<file path="config.mk">
export PLATFORM = asap7
export DESIGN_NAME = fir_coeff_loader_flat
export DESIGN_NICKNAME = d
export VERILOG_FILES = /design/src/rtl/fir_coeff_loader_if.sv /design/src/rtl/fir_coeff_loader.sv /design/src/flat_wrapper.sv
export SDC_FILE = /design/constraint.sdc
export NUM_CORES = 1
export LEC_CHECK = 0
export BUFFER_PORTS_ARGS = -buffer_cell BUFx4_ASAP7_75t_R
export CORE_AREA = 1 1 30.1 30.3
export CORNER = TC
export CTS_CLUSTER_DIAMETER = 20
export DETAILED_ROUTE_END_ITERATION = 10
export DIE_AREA = 0 0 31.1 31.3
export GPL_ROUTABILITY_DRIVEN = 0
export HOLD_SLACK_MARGIN = 2.0
export PLACE_DENSITY = 0.75
export SYNTH_ARGS = -nofsm -noshare
export SYNTH_HDL_FRONTEND = slang
export SYNTH_SLANG_ARGS = --single-unit
</file>
<file path="constraint.sdc">
# times in ps, capacitances in fF
create_clock -name clk -period 440 [get_ports clk]
set_input_delay 44 -clock clk [delete_from_list [all_inputs] [get_ports clk]]
set_output_delay 44 -clock clk [all_outputs]
set_load 2 [all_outputs]
</file>
<file path="src/rtl/fir_coeff_loader_if.sv">
// BRAM port B read bundle between fir_coeff_loader (master) and the
// MicroBlaze-written coefficient BRAM (slave).
interface fir_coeff_loader_if #(
  parameter int ADDR_W = 6
);
  logic [ADDR_W-1:0] filter_coeff_addr;
  logic              filter_coeff_en;
  logic [31:0]       filter_coeff_data;

  modport master (
    output filter_coeff_addr,
    output filter_coeff_en,
    input  filter_coeff_data
  );

  modport slave (
    input  filter_coeff_addr,
    input  filter_coeff_en,
    output filter_coeff_data
  );
endinterface

</file>
<file path="src/rtl/fir_coeff_loader.sv">
// Double-buffered coefficient loader for fir_filter: commits the shadow set on
// each vsync rising edge, then refills the shadow bank from BRAM port B.
//
// state   | meaning
// --------+-----------------------------------------------------------
// S_IDLE  | waiting for vsync edge; commits shadow if a valid set is held
// S_FETCH | issuing BRAM reads, address 0..NUM_COEFF, one per clock
// S_DRAIN | capturing the final read word before returning to idle
module fir_coeff_loader #(
  parameter int NUM_COEFF = 25,
  parameter int COEFF_W   = 16,
  parameter int ADDR_W    = 6,
  parameter int RST_SHIFT = 8
) (
  input  logic                           clk,
  input  logic                           rst,
  input  logic                           vs_i,
  fir_coeff_loader_if.master             bram,
  output logic [NUM_COEFF*COEFF_W-1:0]   coeff_o,
  output logic [4:0]                     shift_o,
  output logic                           update_o,
  output logic                           busy_o,
  output logic                           abort_o
);

  typedef enum logic [1:0] {
    S_IDLE  = 2'd0,
    S_FETCH = 2'd1,
    S_DRAIN = 2'd2
  } state_t;

  localparam int                  CENTRE    = NUM_COEFF / 2;
  localparam logic [COEFF_W-1:0]  ID_TAP    = COEFF_W'(2 ** RST_SHIFT);
  localparam logic [ADDR_W-1:0]   LAST_ADDR = ADDR_W'(NUM_COEFF);

  state_t              r_state;
  state_t              w_state_nxt;
  logic                r_vs_q;
  logic                w_edge;
  logic [ADDR_W-1:0]   r_addr;
  logic [ADDR_W-1:0]   w_addr_nxt;
  logic                r_en;
  logic                w_en_nxt;
  logic                w_commit;
  logic                w_restart;
  logic                w_done;

  logic                r_cap_vld;
  logic [ADDR_W-1:0]   r_cap_idx;
  logic [COEFF_W-1:0]  r_shadow [NUM_COEFF];
  logic                r_shadow_vbit;
  logic [4:0]          r_shadow_shift;
  logic                r_shadow_valid;

  logic [NUM_COEFF*COEFF_W-1:0] r_coeff;
  logic [4:0]          r_shift;
  logic                r_update;
  logic                r_abort;
  logic                w_unused;

  assign w_edge = vs_i & ~r_vs_q;

  // vs_q resets high so a vsync already high out of reset is not an edge
  always_ff @(posedge clk) begin
    if (rst) begin
      r_state <= S_IDLE;
      r_addr  <= '0;
      r_en    <= 1'b0;
      r_vs_q  <= 1'b1;
    end else begin
      r_state <= w_state_nxt;
      r_addr  <= w_addr_nxt;
      r_en    <= w_en_nxt;
      r_vs_q  <= vs_i;
    end
  end

  always_comb begin
    w_state_nxt = r_state;
    w_addr_nxt  = r_addr;
    w_en_nxt    = 1'b0;
    w_commit    = 1'b0;
    w_restart   = 1'b0;
    w_done      = 1'b0;
    case (r_state)
      S_IDLE: begin
        if (w_edge) begin
          w_state_nxt = S_FETCH;
          w_addr_nxt  = '0;
          w_en_nxt    = 1'b1;
          w_commit    = r_shadow_valid;
        end
      end
      S_FETCH: begin
        if (w_edge) begin
          w_state_nxt = S_FETCH;
          w_addr_nxt  = '0;
          w_en_nxt    = 1'b1;
          w_restart   = 1'b1;
        end else if (r_addr == LAST_ADDR) begin
          w_state_nxt = S_DRAIN;
        end else begin
          w_addr_nxt  = r_addr + ADDR_W'(1);
          w_en_nxt    = 1'b1;
        end
      end
      S_DRAIN: begin
        if (w_edge) begin
          w_state_nxt = S_FETCH;
          w_addr_nxt  = '0;
          w_en_nxt    = 1'b1;
          w_restart   = 1'b1;
        end else begin
          w_state_nxt = S_IDLE;
          w_done      = 1'b1;
        end
      end
      default: w_state_nxt = S_IDLE;
    endcase
  end

  // Shadow contents need no reset: shadow_valid gates every use of them
  always_ff @(posedge clk) begin
    if (r_cap_vld) begin
      if (r_cap_idx == '0) begin
        r_shadow_vbit  <= bram.filter_coeff_data[31];
        r_shadow_shift <= bram.filter_coeff_data[4:0];
      end
      for (int k = 0; k < NUM_COEFF; k++) begin
        if (r_cap_idx == ADDR_W'(k + 1)) begin
          r_shadow[k] <= bram.filter_coeff_data[COEFF_W-1:0];
        end
      end
    end
  end

  always_ff @(posedge clk) begin
    if (rst) begin
      r_cap_vld      <= 1'b0;
      r_cap_idx      <= '0;
      r_shadow_valid <= 1'b0;
      r_update       <= 1'b0;
      r_abort        <= 1'b0;
      r_shift        <= 5'(RST_SHIFT);
      for (int k = 0; k < NUM_COEFF; k++) begin
        r_coeff[k*COEFF_W +: COEFF_W] <= (k == CENTRE) ? ID_TAP : '0;
      end
    end else begin
      r_cap_vld <= r_en;
      r_cap_idx <= r_addr;
      r_update  <= w_commit;
      if (w_commit) begin
        for (int k = 0; k < NUM_COEFF; k++) begin
          r_coeff[k*COEFF_W +: COEFF_W] <= r_shadow[k];
        end
        r_shift <= r_shadow_shift;
      end
      if (w_restart) begin
        r_abort <= 1'b1;
      end
      if (w_edge) begin
        r_shadow_valid <= 1'b0;
      end else if (w_done) begin
        r_shadow_valid <= r_shadow_vbit;
      end
    end
  end

  assign bram.filter_coeff_addr = r_addr;
  assign bram.filter_coeff_en   = r_en;
  assign coeff_o  = r_coeff;
  assign shift_o  = r_shift;
  assign update_o = r_update;
  assign busy_o   = (r_state != S_IDLE);
  assign abort_o  = r_abort;
  assign w_unused = ^bram.filter_coeff_data;

endmodule

</file>
<file path="src/flat_wrapper.sv">
// flat-port wrapper written by rule: the top's interface ports become plain ports
module fir_coeff_loader_flat 
#(
  parameter int NUM_COEFF = 25,
  parameter int COEFF_W   = 16,
  parameter int ADDR_W    = 6,
  parameter int RST_SHIFT = 8
)
  (clk, rst, vs_i, coeff_o, shift_o, update_o, busy_o, abort_o, bram_filter_coeff_addr, bram_filter_coeff_en, bram_filter_coeff_data);
  fir_coeff_loader_if #(.ADDR_W(ADDR_W)) bram_i ();
  input  logic clk;
  input  logic rst;
  input  logic vs_i;
  output logic [NUM_COEFF*COEFF_W-1:0] coeff_o;
  output logic [4:0] shift_o;
  output logic update_o;
  output logic busy_o;
  output logic abort_o;
  output wire logic [$bits(bram_i.filter_coeff_addr)-1:0] bram_filter_coeff_addr;
  output wire logic [$bits(bram_i.filter_coeff_en)-1:0] bram_filter_coeff_en;
  input wire logic [$bits(bram_i.filter_coeff_data)-1:0] bram_filter_coeff_data;
  assign bram_filter_coeff_addr = bram_i.filter_coeff_addr;
  assign bram_filter_coeff_en = bram_i.filter_coeff_en;
  assign bram_i.filter_coeff_data = bram_filter_coeff_data;
  fir_coeff_loader #(.NUM_COEFF(NUM_COEFF), .COEFF_W(COEFF_W), .ADDR_W(ADDR_W), .RST_SHIFT(RST_SHIFT)) u_core (.clk(clk), .rst(rst), .vs_i(vs_i), .bram(bram_i), .coeff_o(coeff_o), .shift_o(shift_o), .update_o(update_o), .busy_o(busy_o), .abort_o(abort_o));
endmodule
</file>
==> tab_implementation.tex, run 1 <==
\begin{tabular}{lr}
\hline
Metric & Value \\
\hline
\multicolumn{2}{l}{\textbf{Pwr}} \\
\quad Seq pwr share & 0.568 \\
\quad Share of total power in the clock network & 0.406 \\
\quad Static leakage & 579 nW \\
\quad Post-layout power & 0.00404 W \\
\quad Worst vdd rail ir drop & 4.14 mV \\
\quad Net switching power & 0.000844 W \\
\quad Switching Share & 0.209 \\
\quad Internal power consumption & 0.00319 W \\
\quad Combinational power share & 0.026 \\
\quad PD cells & 7780 nW/um\^{}2 \\
\multicolumn{2}{l}{\textbf{Clock tree}} \\
\quad Number of buffers added for setup after CTS & 0 \\
\quad CTS max path bufs & 3 \\
\quad Sinks on the clock net & 831 \\
\quad TritonCTS clock tree & built \\
\quad Worst-path clk slew & 18 ps \\
\quad CTS Buf Count & 43 \\
\quad Post-cts repair resize count & 0 \\
\quad CTS Root Buffer Type & BUFx8\_ASAP7\_75t\_R \\
\quad Total of hold buffers inserted after clock tree synthesis & 8 \\
\quad \# H-tree levels & 2 \\
\quad Clock latency of the later-clocked register in the worst-skew pair & 100 ps \\
\multicolumn{2}{l}{\textbf{Placed design}} \\
\quad Post-detailed-placement half-perimeter wirelength & 6330 um \\
\quad Cell count after placement & 3947 \\
\quad Buffers on Ports & 434 \\
\multicolumn{2}{l}{\textbf{Drt}} \\
\quad Total wirelength of the detailed-routed design & 10300 um \\
\quad Post-route DRC violation count & 0 \\
\quad Length of routed M3 wiring & 4790 um \\
\quad Total M4 wirelength after detailed routing & 1200 um \\
\quad Post-route M2 wirelength & 4050 um \\
\quad Total number of vias & 30700 \\
\quad Average wire per standard cell & 2.56 um \\
\quad Post-detailed-route count of antenna-violating nets & 0 \\
\quad Drt first-iter violations & 838 \\
\quad Via/cell ratio & 7.62 \\
\quad Detailed-routing iteration count for the pre-antenna-repair pass & 4 \\
\multicolumn{2}{l}{\textbf{Floorplanning}} \\
\quad Full die area & 973 um\^{}2 \\
\quad Total number of placement rows & 108 \\
\quad I/O pins & 450 \\
\quad Overall die height & 31.3 um \\
\quad Die boundary width & 31.1 um \\
\quad Effective utilization at floorplan & 0.552 \\
\quad Core region area & 847 um\^{}2 \\
\multicolumn{2}{l}{\textbf{Logic synthesis}} \\
\quad Syn avg cell area & 0.135 um\^{}2 \\
\quad Area contributors post-synth & DFFHQNx1\_ASAP7\_75t\_R (52\%), OA211x2\_ASAP7\_75t\_R (10\%), NAND2x1\_ASAP7\_75t\_R (9.7\%) \\
\quad Count of synthesis-stage warnings from yosys & 2 \\
\quad Instance count of the mapped netlist & 3476 \\
\quad Area of the mapped netlist & 468 um\^{}2 \\
\quad Post-synthesis register bit count & 831 \\
\quad Seq/Total Area, Yosys & 0.518 \\
\quad Area fraction of the dominant cell type after synthesis & 0.518 \\
\quad Library cell with the largest summed area after synthesis & DFFHQNx1\_ASAP7\_75t\_R \\
\quad Syn nets & 3511 \\
\quad Synth cell types & 33 \\
\multicolumn{2}{l}{\textbf{Global route}} \\
\quad Pin count of the biggest net entering global routing & 110 \\
\quad Remaining Overflow, GRT & 0 \\
\quad Total Routing Usage GR & 0.123 \\
\quad Vias in the first global route & 26100 \\
\quad First-pass GRT wire length & 15100 um \\
\multicolumn{2}{l}{\textbf{STA}} \\
\quad Headroom to the max-slew limit & 0.325 \\
\quad Maximum clock frequency & 2.89 GHz \\
\quad Final worst path period need & 345 ps \\
\quad Final Max Tran Viols & 0 \\
\quad Worst slack on hold paths & 8.30 ps \\
\quad RSZ-0062 raised after global routing & no \\
\quad Least-Margin Pin Slew & 216 ps \\
\quad Max Clock Skew & 12.1 ps \\
\quad Crit share post-route & 0.785 \\
\quad Final setup viols & 0 \\
\quad Final hold violation count & 0 \\
\quad Post-Route Setup TNS & 0 ps \\
\multicolumn{2}{l}{\textbf{Worst setup path}} \\
\quad Arrival time at the worst endpoint & 425 ps \\
\quad Crit Path Class & flip-flop to flip-flop \\
\quad Kind of start point of the critical path & flip-flop \\
\quad Worst setup EP type & flip-flop \\
\quad Data required time of the worst path & 520 ps \\
\quad Peak fanout along the critical path & 16 \\
\multicolumn{2}{l}{\textbf{Finish}} \\
\quad Most used cells in the layout excluding fill and tap cells & DFFHQNx1\_ASAP7\_75t\_R (831), INVx1\_ASAP7\_75t\_R (630), NAND2x1\_ASAP7\_75t\_R (517) \\
\quad Layout overhead on the synthesized area & 11.0\% \\
\quad Fraction of layout cells with a size suffix above 1 & 0.348 \\
\quad Count of antenna diodes in the layout & 0 \\
\quad Layout Nets & 3764 \\
\quad Non-Filler Instances & 4030 \\
\quad Most frequent standard cell in the layout excluding fill and tap cells & DFFHQNx1\_ASAP7\_75t\_R \\
\multicolumn{2}{l}{\textbf{Min path}} \\
\quad Type of the tightest min-delay check & primary input to flip-flop \\
\multicolumn{2}{l}{\textbf{Outcome}} \\
\quad Status & finished clean \\
\multicolumn{2}{l}{\textbf{Job}} \\
\quad Max-cap viol count & 0 \\
\hline
\end{tabular}
==> power groups by stage <==
stage | logic, W | registers [W] | clock network [W]
after floorplan | 0.0000800 | 0.00237 | 0
after global placement | 0.000102 | 0.00237 | 0
after detailed placement | 0.000102 | 0.00237 | 0
after CTS | 0.000104 | 0.00230 | 0.00165
after global routing | 0.000108 | 0.00229 | 0.00170
final | 0.000103 | 0.00229 | 0.00164
==> final timing paths <==
path                                   to  cells past startpoint                         from  slack (ps)
setup / recovery  u_core.r_shadow[1][136]                      4          u_core.r_cap_idx[5]          95
hold / removal       u_core.r_shadow_vbit                      4   bram_filter_coeff_data[31]           8
setup reg to reg  u_core.r_shadow[1][136]                      4          u_core.r_cap_idx[5]          95
hold reg to reg          u_core.r_cap_vld                      1  u_core.bram.filter_coeff_en          54
==> sequential cells by signal (all words and copies together) (netlist names) <==
| signal | cells |
|---|---|
| coeff_o | 400 |
| u_core.abort_o | 1 |
| u_core.bram.filter_coeff_addr | 6 |
| u_core.bram.filter_coeff_en | 1 |
| u_core.r_cap_idx | 6 |
| u_core.r_cap_vld | 1 |
| u_core.r_shadow | 400 |
| u_core.r_shadow_shift | 5 |
| u_core.r_shadow_valid | 1 |
| u_core.r_shadow_vbit | 1 |
| u_core.r_state | 2 |
| u_core.r_vs_q | 1 |
| u_core.shift_o | 5 |
| u_core.update_o | 1 |
==> worst max-delay path, cell delays in order (launching register included) <==
cell                  delay (ps)
DFFHQNx1_ASAP7_75t_R          73
INVx2_ASAP7_75t_R             31
OR5x1_ASAP7_75t_R             86
NOR2x1_ASAP7_75t_R            87
OA21x2_ASAP7_75t_R            42
==> metrics by stage <==
| stage | area (um^2) | worst slack [ps] | util |
|---|---|---|---|
| 3_3_place_gp | 500 | 106 | 0.590 |
| 2_1_floorplan | 468 | 174 | - |
| 4_1_cts | 519 | 100 | 0.613 |
| 6_report | 519 | 94.6 | 0.613 |
| 5_1_grt | 519 | 82.4 | 0.613 |
| 3_5_place_dp | 500 | 104 | 0.590 |
==> cells in the mapped netlist, drive strengths merged <==
| library cell | number |
|---|---|
| AND2 | 13 |
| OR5 | 10 |
| INV | 633 |
| AOI21 | 80 |
| OA211 | 404 |
| OA22 | 1 |
| AND5 | 7 |
| XNOR2 | 1 |
| OR2 | 3 |
| AND4 | 4 |
| AO221 | 3 |
| NOR2 | 41 |
| DFFHQN | 831 |
| OA21 | 297 |
| BUF | 291 |
| AO32 | 2 |
| NOR3 | 2 |
| NAND2 | 518 |
| OR3 | 198 |
| OAI21 | 1 |
| OR4 | 3 |
| AO21 | 116 |
| AND3 | 17 |
==> routing by layer <==
| metal | global-route usage | part of all wire |
|---|---|---|
| M7 | 0 | 0 |
| M6 | 0 | 0.00029 |
| M5 | 0.0184 | 0.025 |
| M4 | 0.0319 | 0.12 |
| M3 | 0.242 | 0.46 |
| M2 | 0.308 | 0.39 |
==> final cells by class <==
class                           count  area [um^2]
Fill cell                        4172          328
Multi-Input combinational cell   1721          171
Sequential cell                   831          242
Timing Repair Buffer              499         51.1
Tap cell                          271         7.90
Inverter                          633         27.8
Clock buffer                       71         18.5
Clock inverter                      4        0.598
==> cell families (layout without fill, tap and decap cells) <==
kind of cell           Yosys count  count (layout)  synth area share
XOR/XNOR                         1               1          0.000343
flip-flops                     831             831             0.518
AO/OA/AOI/OAI                  904             904             0.209
AND/OR/NAND/NOR                816             816             0.156
buffers and inverters          924            1207             0.117
No activity file was read; power rests on OpenSTA's default activity.
==> run 2: changes to the inputs <==
- clock period: 440 -> 350 ps (I/O delays scaled with it)
==> tab_implementation.tex, run 2 (same netlist as run 1, synthesis figures left out) <==
\begin{tabular}{lr}
\hline
Metric & Value \\
\hline
\multicolumn{2}{l}{\textbf{Clock tree}} \\
\quad CTS max path bufs & 3 \\
\quad Total of hold buffers inserted after clock tree synthesis & 16 \\
\quad Sinks on the clock net & 831 \\
\quad \# H-tree levels & 2 \\
\quad Worst-path clk slew & 17 ps \\
\quad Clock latency of the later-clocked register in the worst-skew pair & 100 ps \\
\quad Number of buffers added for setup after CTS & 0 \\
\quad CTS Buf Count & 43 \\
\quad CTS Root Buffer Type & BUFx8\_ASAP7\_75t\_R \\
\quad Post-cts repair resize count & 0 \\
\quad TritonCTS clock tree & built \\
\multicolumn{2}{l}{\textbf{Worst setup path}} \\
\quad Arrival time at the worst endpoint & 415 ps \\
\quad Critical path, cell by cell & AND5x2 -> BUFx10 -> NAND2x1 -> OA211x2 \\
\quad Peak fanout along the critical path & 67 \\
\quad Critical R2R Launch & u\_core.r\_state[1] \\
\quad Critical register-to-register path endpoint & coeff\_o[196] \\
\quad Critical Path Max Stage Delay & 86 ps \\
\quad FF-to-FF setup slack & 22 ps \\
\quad Number of cells traversed by the worst register-to-register path & 4 \\
\quad Kind of start point of the critical path & flip-flop \\
\quad Worst setup EP type & flip-flop \\
\quad Crit Path Class & flip-flop to flip-flop \\
\quad Critical Path Slowest Stage Cell & DFFHQNx1\_ASAP7\_75t\_R \\
\quad Data required time of the worst path & 437 ps \\
\multicolumn{2}{l}{\textbf{Finish}} \\
\quad Core utilization of the finished layout & 0.616 \\
\quad Layout overhead on the synthesized area & 11.6\% \\
\quad Most frequent standard cell in the layout excluding fill and tap cells & DFFHQNx1\_ASAP7\_75t\_R \\
\quad Count of antenna diodes in the layout & 0 \\
\quad Fraction of layout cells with a size suffix above 1 & 0.353 \\
\quad Layout Nets & 3796 \\
\quad Non-Filler Instances & 4062 \\
\quad Most used cells in the layout excluding fill and tap cells & DFFHQNx1\_ASAP7\_75t\_R (831), INVx1\_ASAP7\_75t\_R (630), NAND2x1\_ASAP7\_75t\_R (517) \\
\multicolumn{2}{l}{\textbf{Placed design}} \\
\quad Post-detailed-placement half-perimeter wirelength & 6490 um \\
\quad Buffers on Ports & 434 \\
\quad Cell count after placement & 3970 \\
\multicolumn{2}{l}{\textbf{Pwr}} \\
\quad Static leakage & 587 nW \\
\quad PD cells & 9560 nW/um\^{}2 \\
\quad Worst vdd rail ir drop & 4.58 mV \\
\multicolumn{2}{l}{\textbf{Global route}} \\
\quad Remaining Overflow, GRT & 0 \\
\quad First-pass GRT wire length & 15000 um \\
\quad Total Routing Usage GR & 0.122 \\
\quad Pin count of the biggest net entering global routing & 70 \\
\quad Vias in the first global route & 26000 \\
\multicolumn{2}{l}{\textbf{STA}} \\
\quad Final hold violation count & 0 \\
\quad Crit share post-route & 0.938 \\
\quad Max Clock Skew & 10.7 ps \\
\quad Final worst path period need & 328 ps \\
\quad Maximum clock frequency & 3.04 GHz \\
\quad Post-Route Setup TNS & 0 ps \\
\quad Least-Margin Pin Slew & 182 ps \\
\quad Final Max Tran Viols & 0 \\
\quad Headroom to the max-slew limit & 0.431 \\
\quad Final setup viols & 0 \\
\quad RSZ-0062 raised after global routing & no \\
\multicolumn{2}{l}{\textbf{Floorplanning}} \\
\quad Die boundary width & 31.1 um \\
\quad Full die area & 973 um\^{}2 \\
\quad Total number of placement rows & 108 \\
\quad Core region area & 847 um\^{}2 \\
\quad Effective utilization at floorplan & 0.552 \\
\quad I/O pins & 450 \\
\quad Overall die height & 31.3 um \\
\multicolumn{2}{l}{\textbf{Outcome}} \\
\quad Status & finished clean \\
\multicolumn{2}{l}{\textbf{Drt}} \\
\quad Total number of vias & 30500 \\
\quad Drt first-iter violations & 915 \\
\quad Via/cell ratio & 7.51 \\
\quad Average wire per standard cell & 2.52 um \\
\quad Post-route DRC violation count & 0 \\
\quad Post-detailed-route count of antenna-violating nets & 0 \\
\quad Total wirelength of the detailed-routed design & 10200 um \\
\quad Detailed-routing iteration count for the pre-antenna-repair pass & 4 \\
\multicolumn{2}{l}{\textbf{Min path}} \\
\quad Launch instance of the worst min-delay path & bram\_filter\_coeff\_data[9] \\
\quad Destination of the worst hold path & u\_core.r\_shadow[0][9] \\
\quad Type of the tightest min-delay check & primary input to flip-flop \\
\quad Number of instances on the worst hold path & 2 \\
\multicolumn{2}{l}{\textbf{Job}} \\
\quad Max-cap viol count & 0 \\
\hline
\end{tabular}
run 2: critical path: cells and delay by family (launching register included):
kind / cells / cell delay, ps
AO/OA/AOI/OAI: 1 / 43
buffers and inverters: 1 / 41
AND/OR/NAND/NOR: 2 / 90
flip-flops: 1 / 86
run 2: worst max-delay path by stage:
stage	from	end	slack [ps]	cells past startpoint
after CTS	u_core.r_cap_idx[0]	u_core.r_shadow[0][85]	40	5
after global routing	u_core.r_state[1]	coeff_o[268]	22	6
after global placement	u_core.r_cap_idx[5]	u_core.r_shadow[0][236]	47	5
final	u_core.r_state[1]	coeff_o[196]	22	4
after floorplan	u_core.r_cap_idx[3]	u_core.r_shadow[0][176]	84	7
after detailed placement	u_core.r_cap_idx[5]	u_core.r_shadow[0][239]	46	5
run 2: layout make-up:
type	count	area, um^2
fillers	4227	325
flip-flops and latches	831	242
multi-input cells	1721	171
repair buffers	531	55.1
inverters	633	27.8
clock buffers	69	17.3
well taps	271	7.90
clock inverters	6	0.714
run 2: layer usage:
metal | global-route usage | vias to the layer above | wire length (um)
M7 | 0 | - | 0
M6 | 0 | 0 | 0
M5 | 0.0192 | 0 | 283
M4 | 0.0337 | 316 | 1160
M3 | 0.239 | 1885 | 4730
M2 | 0.307 | 16600 | 4050
M1 | - | 11700 | -
run 2: through the flow:
stage / cell area (um^2) / worst slack, ps / power [W] / hold slack [ps]
5_1_grt: 522 / 22.1 / 0.00508 / 4.04
6_report: 522 / 21.5 / 0.00499 / 10.3
3_5_place_dp: 503 / 45.8 / 0.00311 / 54.9
2_1_floorplan: 468 / 83.6 / 0.00308 / 45.7
3_3_place_gp: 503 / 47.5 / 0.00311 / 54.2
4_1_cts: 522 / 40.3 / 0.00501 / 2.48
run 2: power by group:
part	switching, W	total (W)	internal (W)	leakage [nW]
Clock	0.000949	0.00198	0.00103	27.1
Combinational	0.0000818	0.000132	0.0000502	378
Sequential	0.0000236	0.00288	0.00286	182
==> run 3: changes to the inputs <==
- clock period: 350 -> 360 ps (I/O delays scaled with it)
==> tab_implementation.tex, run 3 (same netlist as run 1, synthesis figures left out) <==
\begin{tabular}{lr}
\hline
Metric & Value \\
\hline
\multicolumn{2}{l}{\textbf{Clock tree}} \\
\quad Worst-path clk slew & 20 ps \\
\quad Clock latency of the later-clocked register in the worst-skew pair & 98 ps \\
\quad Total of hold buffers inserted after clock tree synthesis & 15 \\
\quad CTS Buf Count & 43 \\
\quad Sinks on the clock net & 831 \\
\quad TritonCTS clock tree & built \\
\quad CTS Root Buffer Type & BUFx8\_ASAP7\_75t\_R \\
\quad Post-cts repair resize count & 0 \\
\quad CTS max path bufs & 3 \\
\quad \# H-tree levels & 2 \\
\quad Number of buffers added for setup after CTS & 0 \\
\multicolumn{2}{l}{\textbf{Worst setup path}} \\
\quad Critical Path Max Stage Delay & 82 ps \\
\quad Number of cells traversed by the worst register-to-register path & 5 \\
\quad Arrival time at the worst endpoint & 410 ps \\
\quad Critical Path Slowest Stage Cell & DFFHQNx1\_ASAP7\_75t\_R \\
\quad Critical R2R Launch & u\_core.r\_cap\_vld \\
\quad Data required time of the worst path & 446 ps \\
\quad Critical register-to-register path endpoint & u\_core.r\_shadow[0][121] \\
\quad Kind of start point of the critical path & flip-flop \\
\quad Crit Path Class & flip-flop to flip-flop \\
\quad Worst setup EP type & flip-flop \\
\quad FF-to-FF setup slack & 36 ps \\
\quad Peak fanout along the critical path & 24 \\
\quad Critical path, cell by cell & INVx1 -> AND5x1 -> BUFx3 -> AOI21x1 -> AO21x1 \\
\multicolumn{2}{l}{\textbf{Drt}} \\
\quad Post-detailed-route count of antenna-violating nets & 0 \\
\quad Average wire per standard cell & 2.52 um \\
\quad Total wirelength of the detailed-routed design & 10300 um \\
\quad Total number of vias & 30600 \\
\quad Post-route DRC violation count & 0 \\
\quad Drt first-iter violations & 872 \\
\quad Via/cell ratio & 7.51 \\
\quad Detailed-routing iteration count for the pre-antenna-repair pass & 4 \\
\multicolumn{2}{l}{\textbf{Job}} \\
\quad Max-cap viol count & 0 \\
\multicolumn{2}{l}{\textbf{Finish}} \\
\quad Layout Nets & 3804 \\
\quad Most frequent standard cell in the layout excluding fill and tap cells & DFFHQNx1\_ASAP7\_75t\_R \\
\quad Fraction of layout cells with a size suffix above 1 & 0.355 \\
\quad Core utilization of the finished layout & 0.616 \\
\quad Count of antenna diodes in the layout & 0 \\
\quad Layout overhead on the synthesized area & 11.5\% \\
\quad Final-layout fill cell count & 4174 \\
\quad Most used cells in the layout excluding fill and tap cells & DFFHQNx1\_ASAP7\_75t\_R (831), INVx1\_ASAP7\_75t\_R (630), NAND2x1\_ASAP7\_75t\_R (517) \\
\multicolumn{2}{l}{\textbf{STA}} \\
\quad RSZ-0062 raised after global routing & no \\
\quad Final hold violation count & 0 \\
\quad Headroom to the max-slew limit & 0.136 \\
\quad Post-Route Setup TNS & 0 ps \\
\quad Final worst path period need & 324 ps \\
\quad Least-Margin Pin Slew & 276 ps \\
\quad Maximum clock frequency & 3.09 GHz \\
\quad Crit share post-route & 0.899 \\
\quad Max Clock Skew & 9.79 ps \\
\quad Final setup viols & 0 \\
\quad Final Max Tran Viols & 0 \\
\multicolumn{2}{l}{\textbf{Floorplanning}} \\
\quad Full die area & 973 um\^{}2 \\
\quad I/O pins & 450 \\
\quad Overall die height & 31.3 um \\
\quad Total number of placement rows & 108 \\
\quad Effective utilization at floorplan & 0.552 \\
\quad Die boundary width & 31.1 um \\
\quad Core region area & 847 um\^{}2 \\
\multicolumn{2}{l}{\textbf{Global route}} \\
\quad First-pass GRT wire length & 15100 um \\
\quad Vias in the first global route & 26300 \\
\quad Total Routing Usage GR & 0.123 \\
\quad Pin count of the biggest net entering global routing & 113 \\
\quad Remaining Overflow, GRT & 0 \\
\multicolumn{2}{l}{\textbf{Min path}} \\
\quad Type of the tightest min-delay check & primary input to flip-flop \\
\quad Destination of the worst hold path & u\_core.r\_shadow[0][241] \\
\quad Number of instances on the worst hold path & 2 \\
\quad Launch instance of the worst min-delay path & bram\_filter\_coeff\_data[1] \\
\multicolumn{2}{l}{\textbf{Pwr}} \\
\quad Static leakage & 586 nW \\
\quad Worst vdd rail ir drop & 6.07 mV \\
\quad PD cells & 9230 nW/um\^{}2 \\
\multicolumn{2}{l}{\textbf{Placed design}} \\
\quad Buffers on Ports & 434 \\
\quad Post-detailed-placement half-perimeter wirelength & 6460 um \\
\multicolumn{2}{l}{\textbf{Outcome}} \\
\quad Status & finished clean \\
\hline
\end{tabular}
-- run 3: cell types whose count changed in the layout (fill, tap and decap cells not counted), sizes merged --
cell,delta
BUF,+10
CKINVDC,-1
-- run 3: worst max-delay path by stage --
stage | startpoint | endpoint | slack, ps | cells past startpoint
after global placement | u_core.r_cap_idx[0] | u_core.r_shadow[0][90] | 56 | 5
after CTS | u_core.r_cap_vld | u_core.r_shadow[0][121] | 43 | 5
after floorplan | u_core.r_cap_idx[3] | u_core.r_shadow[0][176] | 94 | 7
final | u_core.r_cap_vld | u_core.r_shadow[0][121] | 36 | 5
after global routing | u_core.r_cap_vld | u_core.r_shadow[0][121] | 24 | 5
after detailed placement | u_core.r_cap_vld | u_core.r_shadow[0][115] | 53 | 5
-- run 3: critical path, delay by kind of cell (launching register included) --
| family | cells | cell delay, ps |
|---|---|---|
| compound gates | 2 | 48 |
| buf+inv | 2 | 103 |
| flops | 1 | 82 |
| simple gates | 1 | 64 |
-- run 3: power by group --
part / internal (W) / switching [W]
Combinational: 0.0000485 / 0.0000795
Clock: 0.000965 / 0.000919
Sequential: 0.00278 / 0.0000229
Total: 0.00379 / 0.00102
-- run 3: through the flow --
step           power (W)  setup WS [ps]  cell area, um^2  hold slack (ps)  instances
5_1_grt          0.00490           24.1              522             3.19       4071
3_5_place_dp     0.00303           53.5              503             56.9       3978
6_report         0.00482           36.4              522             6.47       4071
4_1_cts          0.00483           43.5              522             2.31       4069
3_3_place_gp     0.00303           56.2              503             54.5       3978
2_1_floorplan    0.00300           93.6              468             46.7       3476
-- run 3: layer usage --
metal / vias up / GRT usage / routed length, um
M5: 0 / 0.0208 / 275
M1: 11700 / - / -
M4: 311 / 0.0342 / 1100
M2: 16600 / 0.305 / 4070
M6: 0 / 0 / 0
M7: - / 0 / 0
M3: 1884 / 0.242 / 4820
-- run 3: layout make-up --
type,count,area [um^2],share of cell area
Inverter,633,27.8,0.0532
Clock inverter,5,0.408,0.000783
Clock buffer,71,16.9,0.0324
Tap cell,271,7.90,0.0151
Timing Repair Buffer,539,55.3,0.106
Sequential cell,831,242,0.465
Multi-Input combinational cell,1721,171,0.328
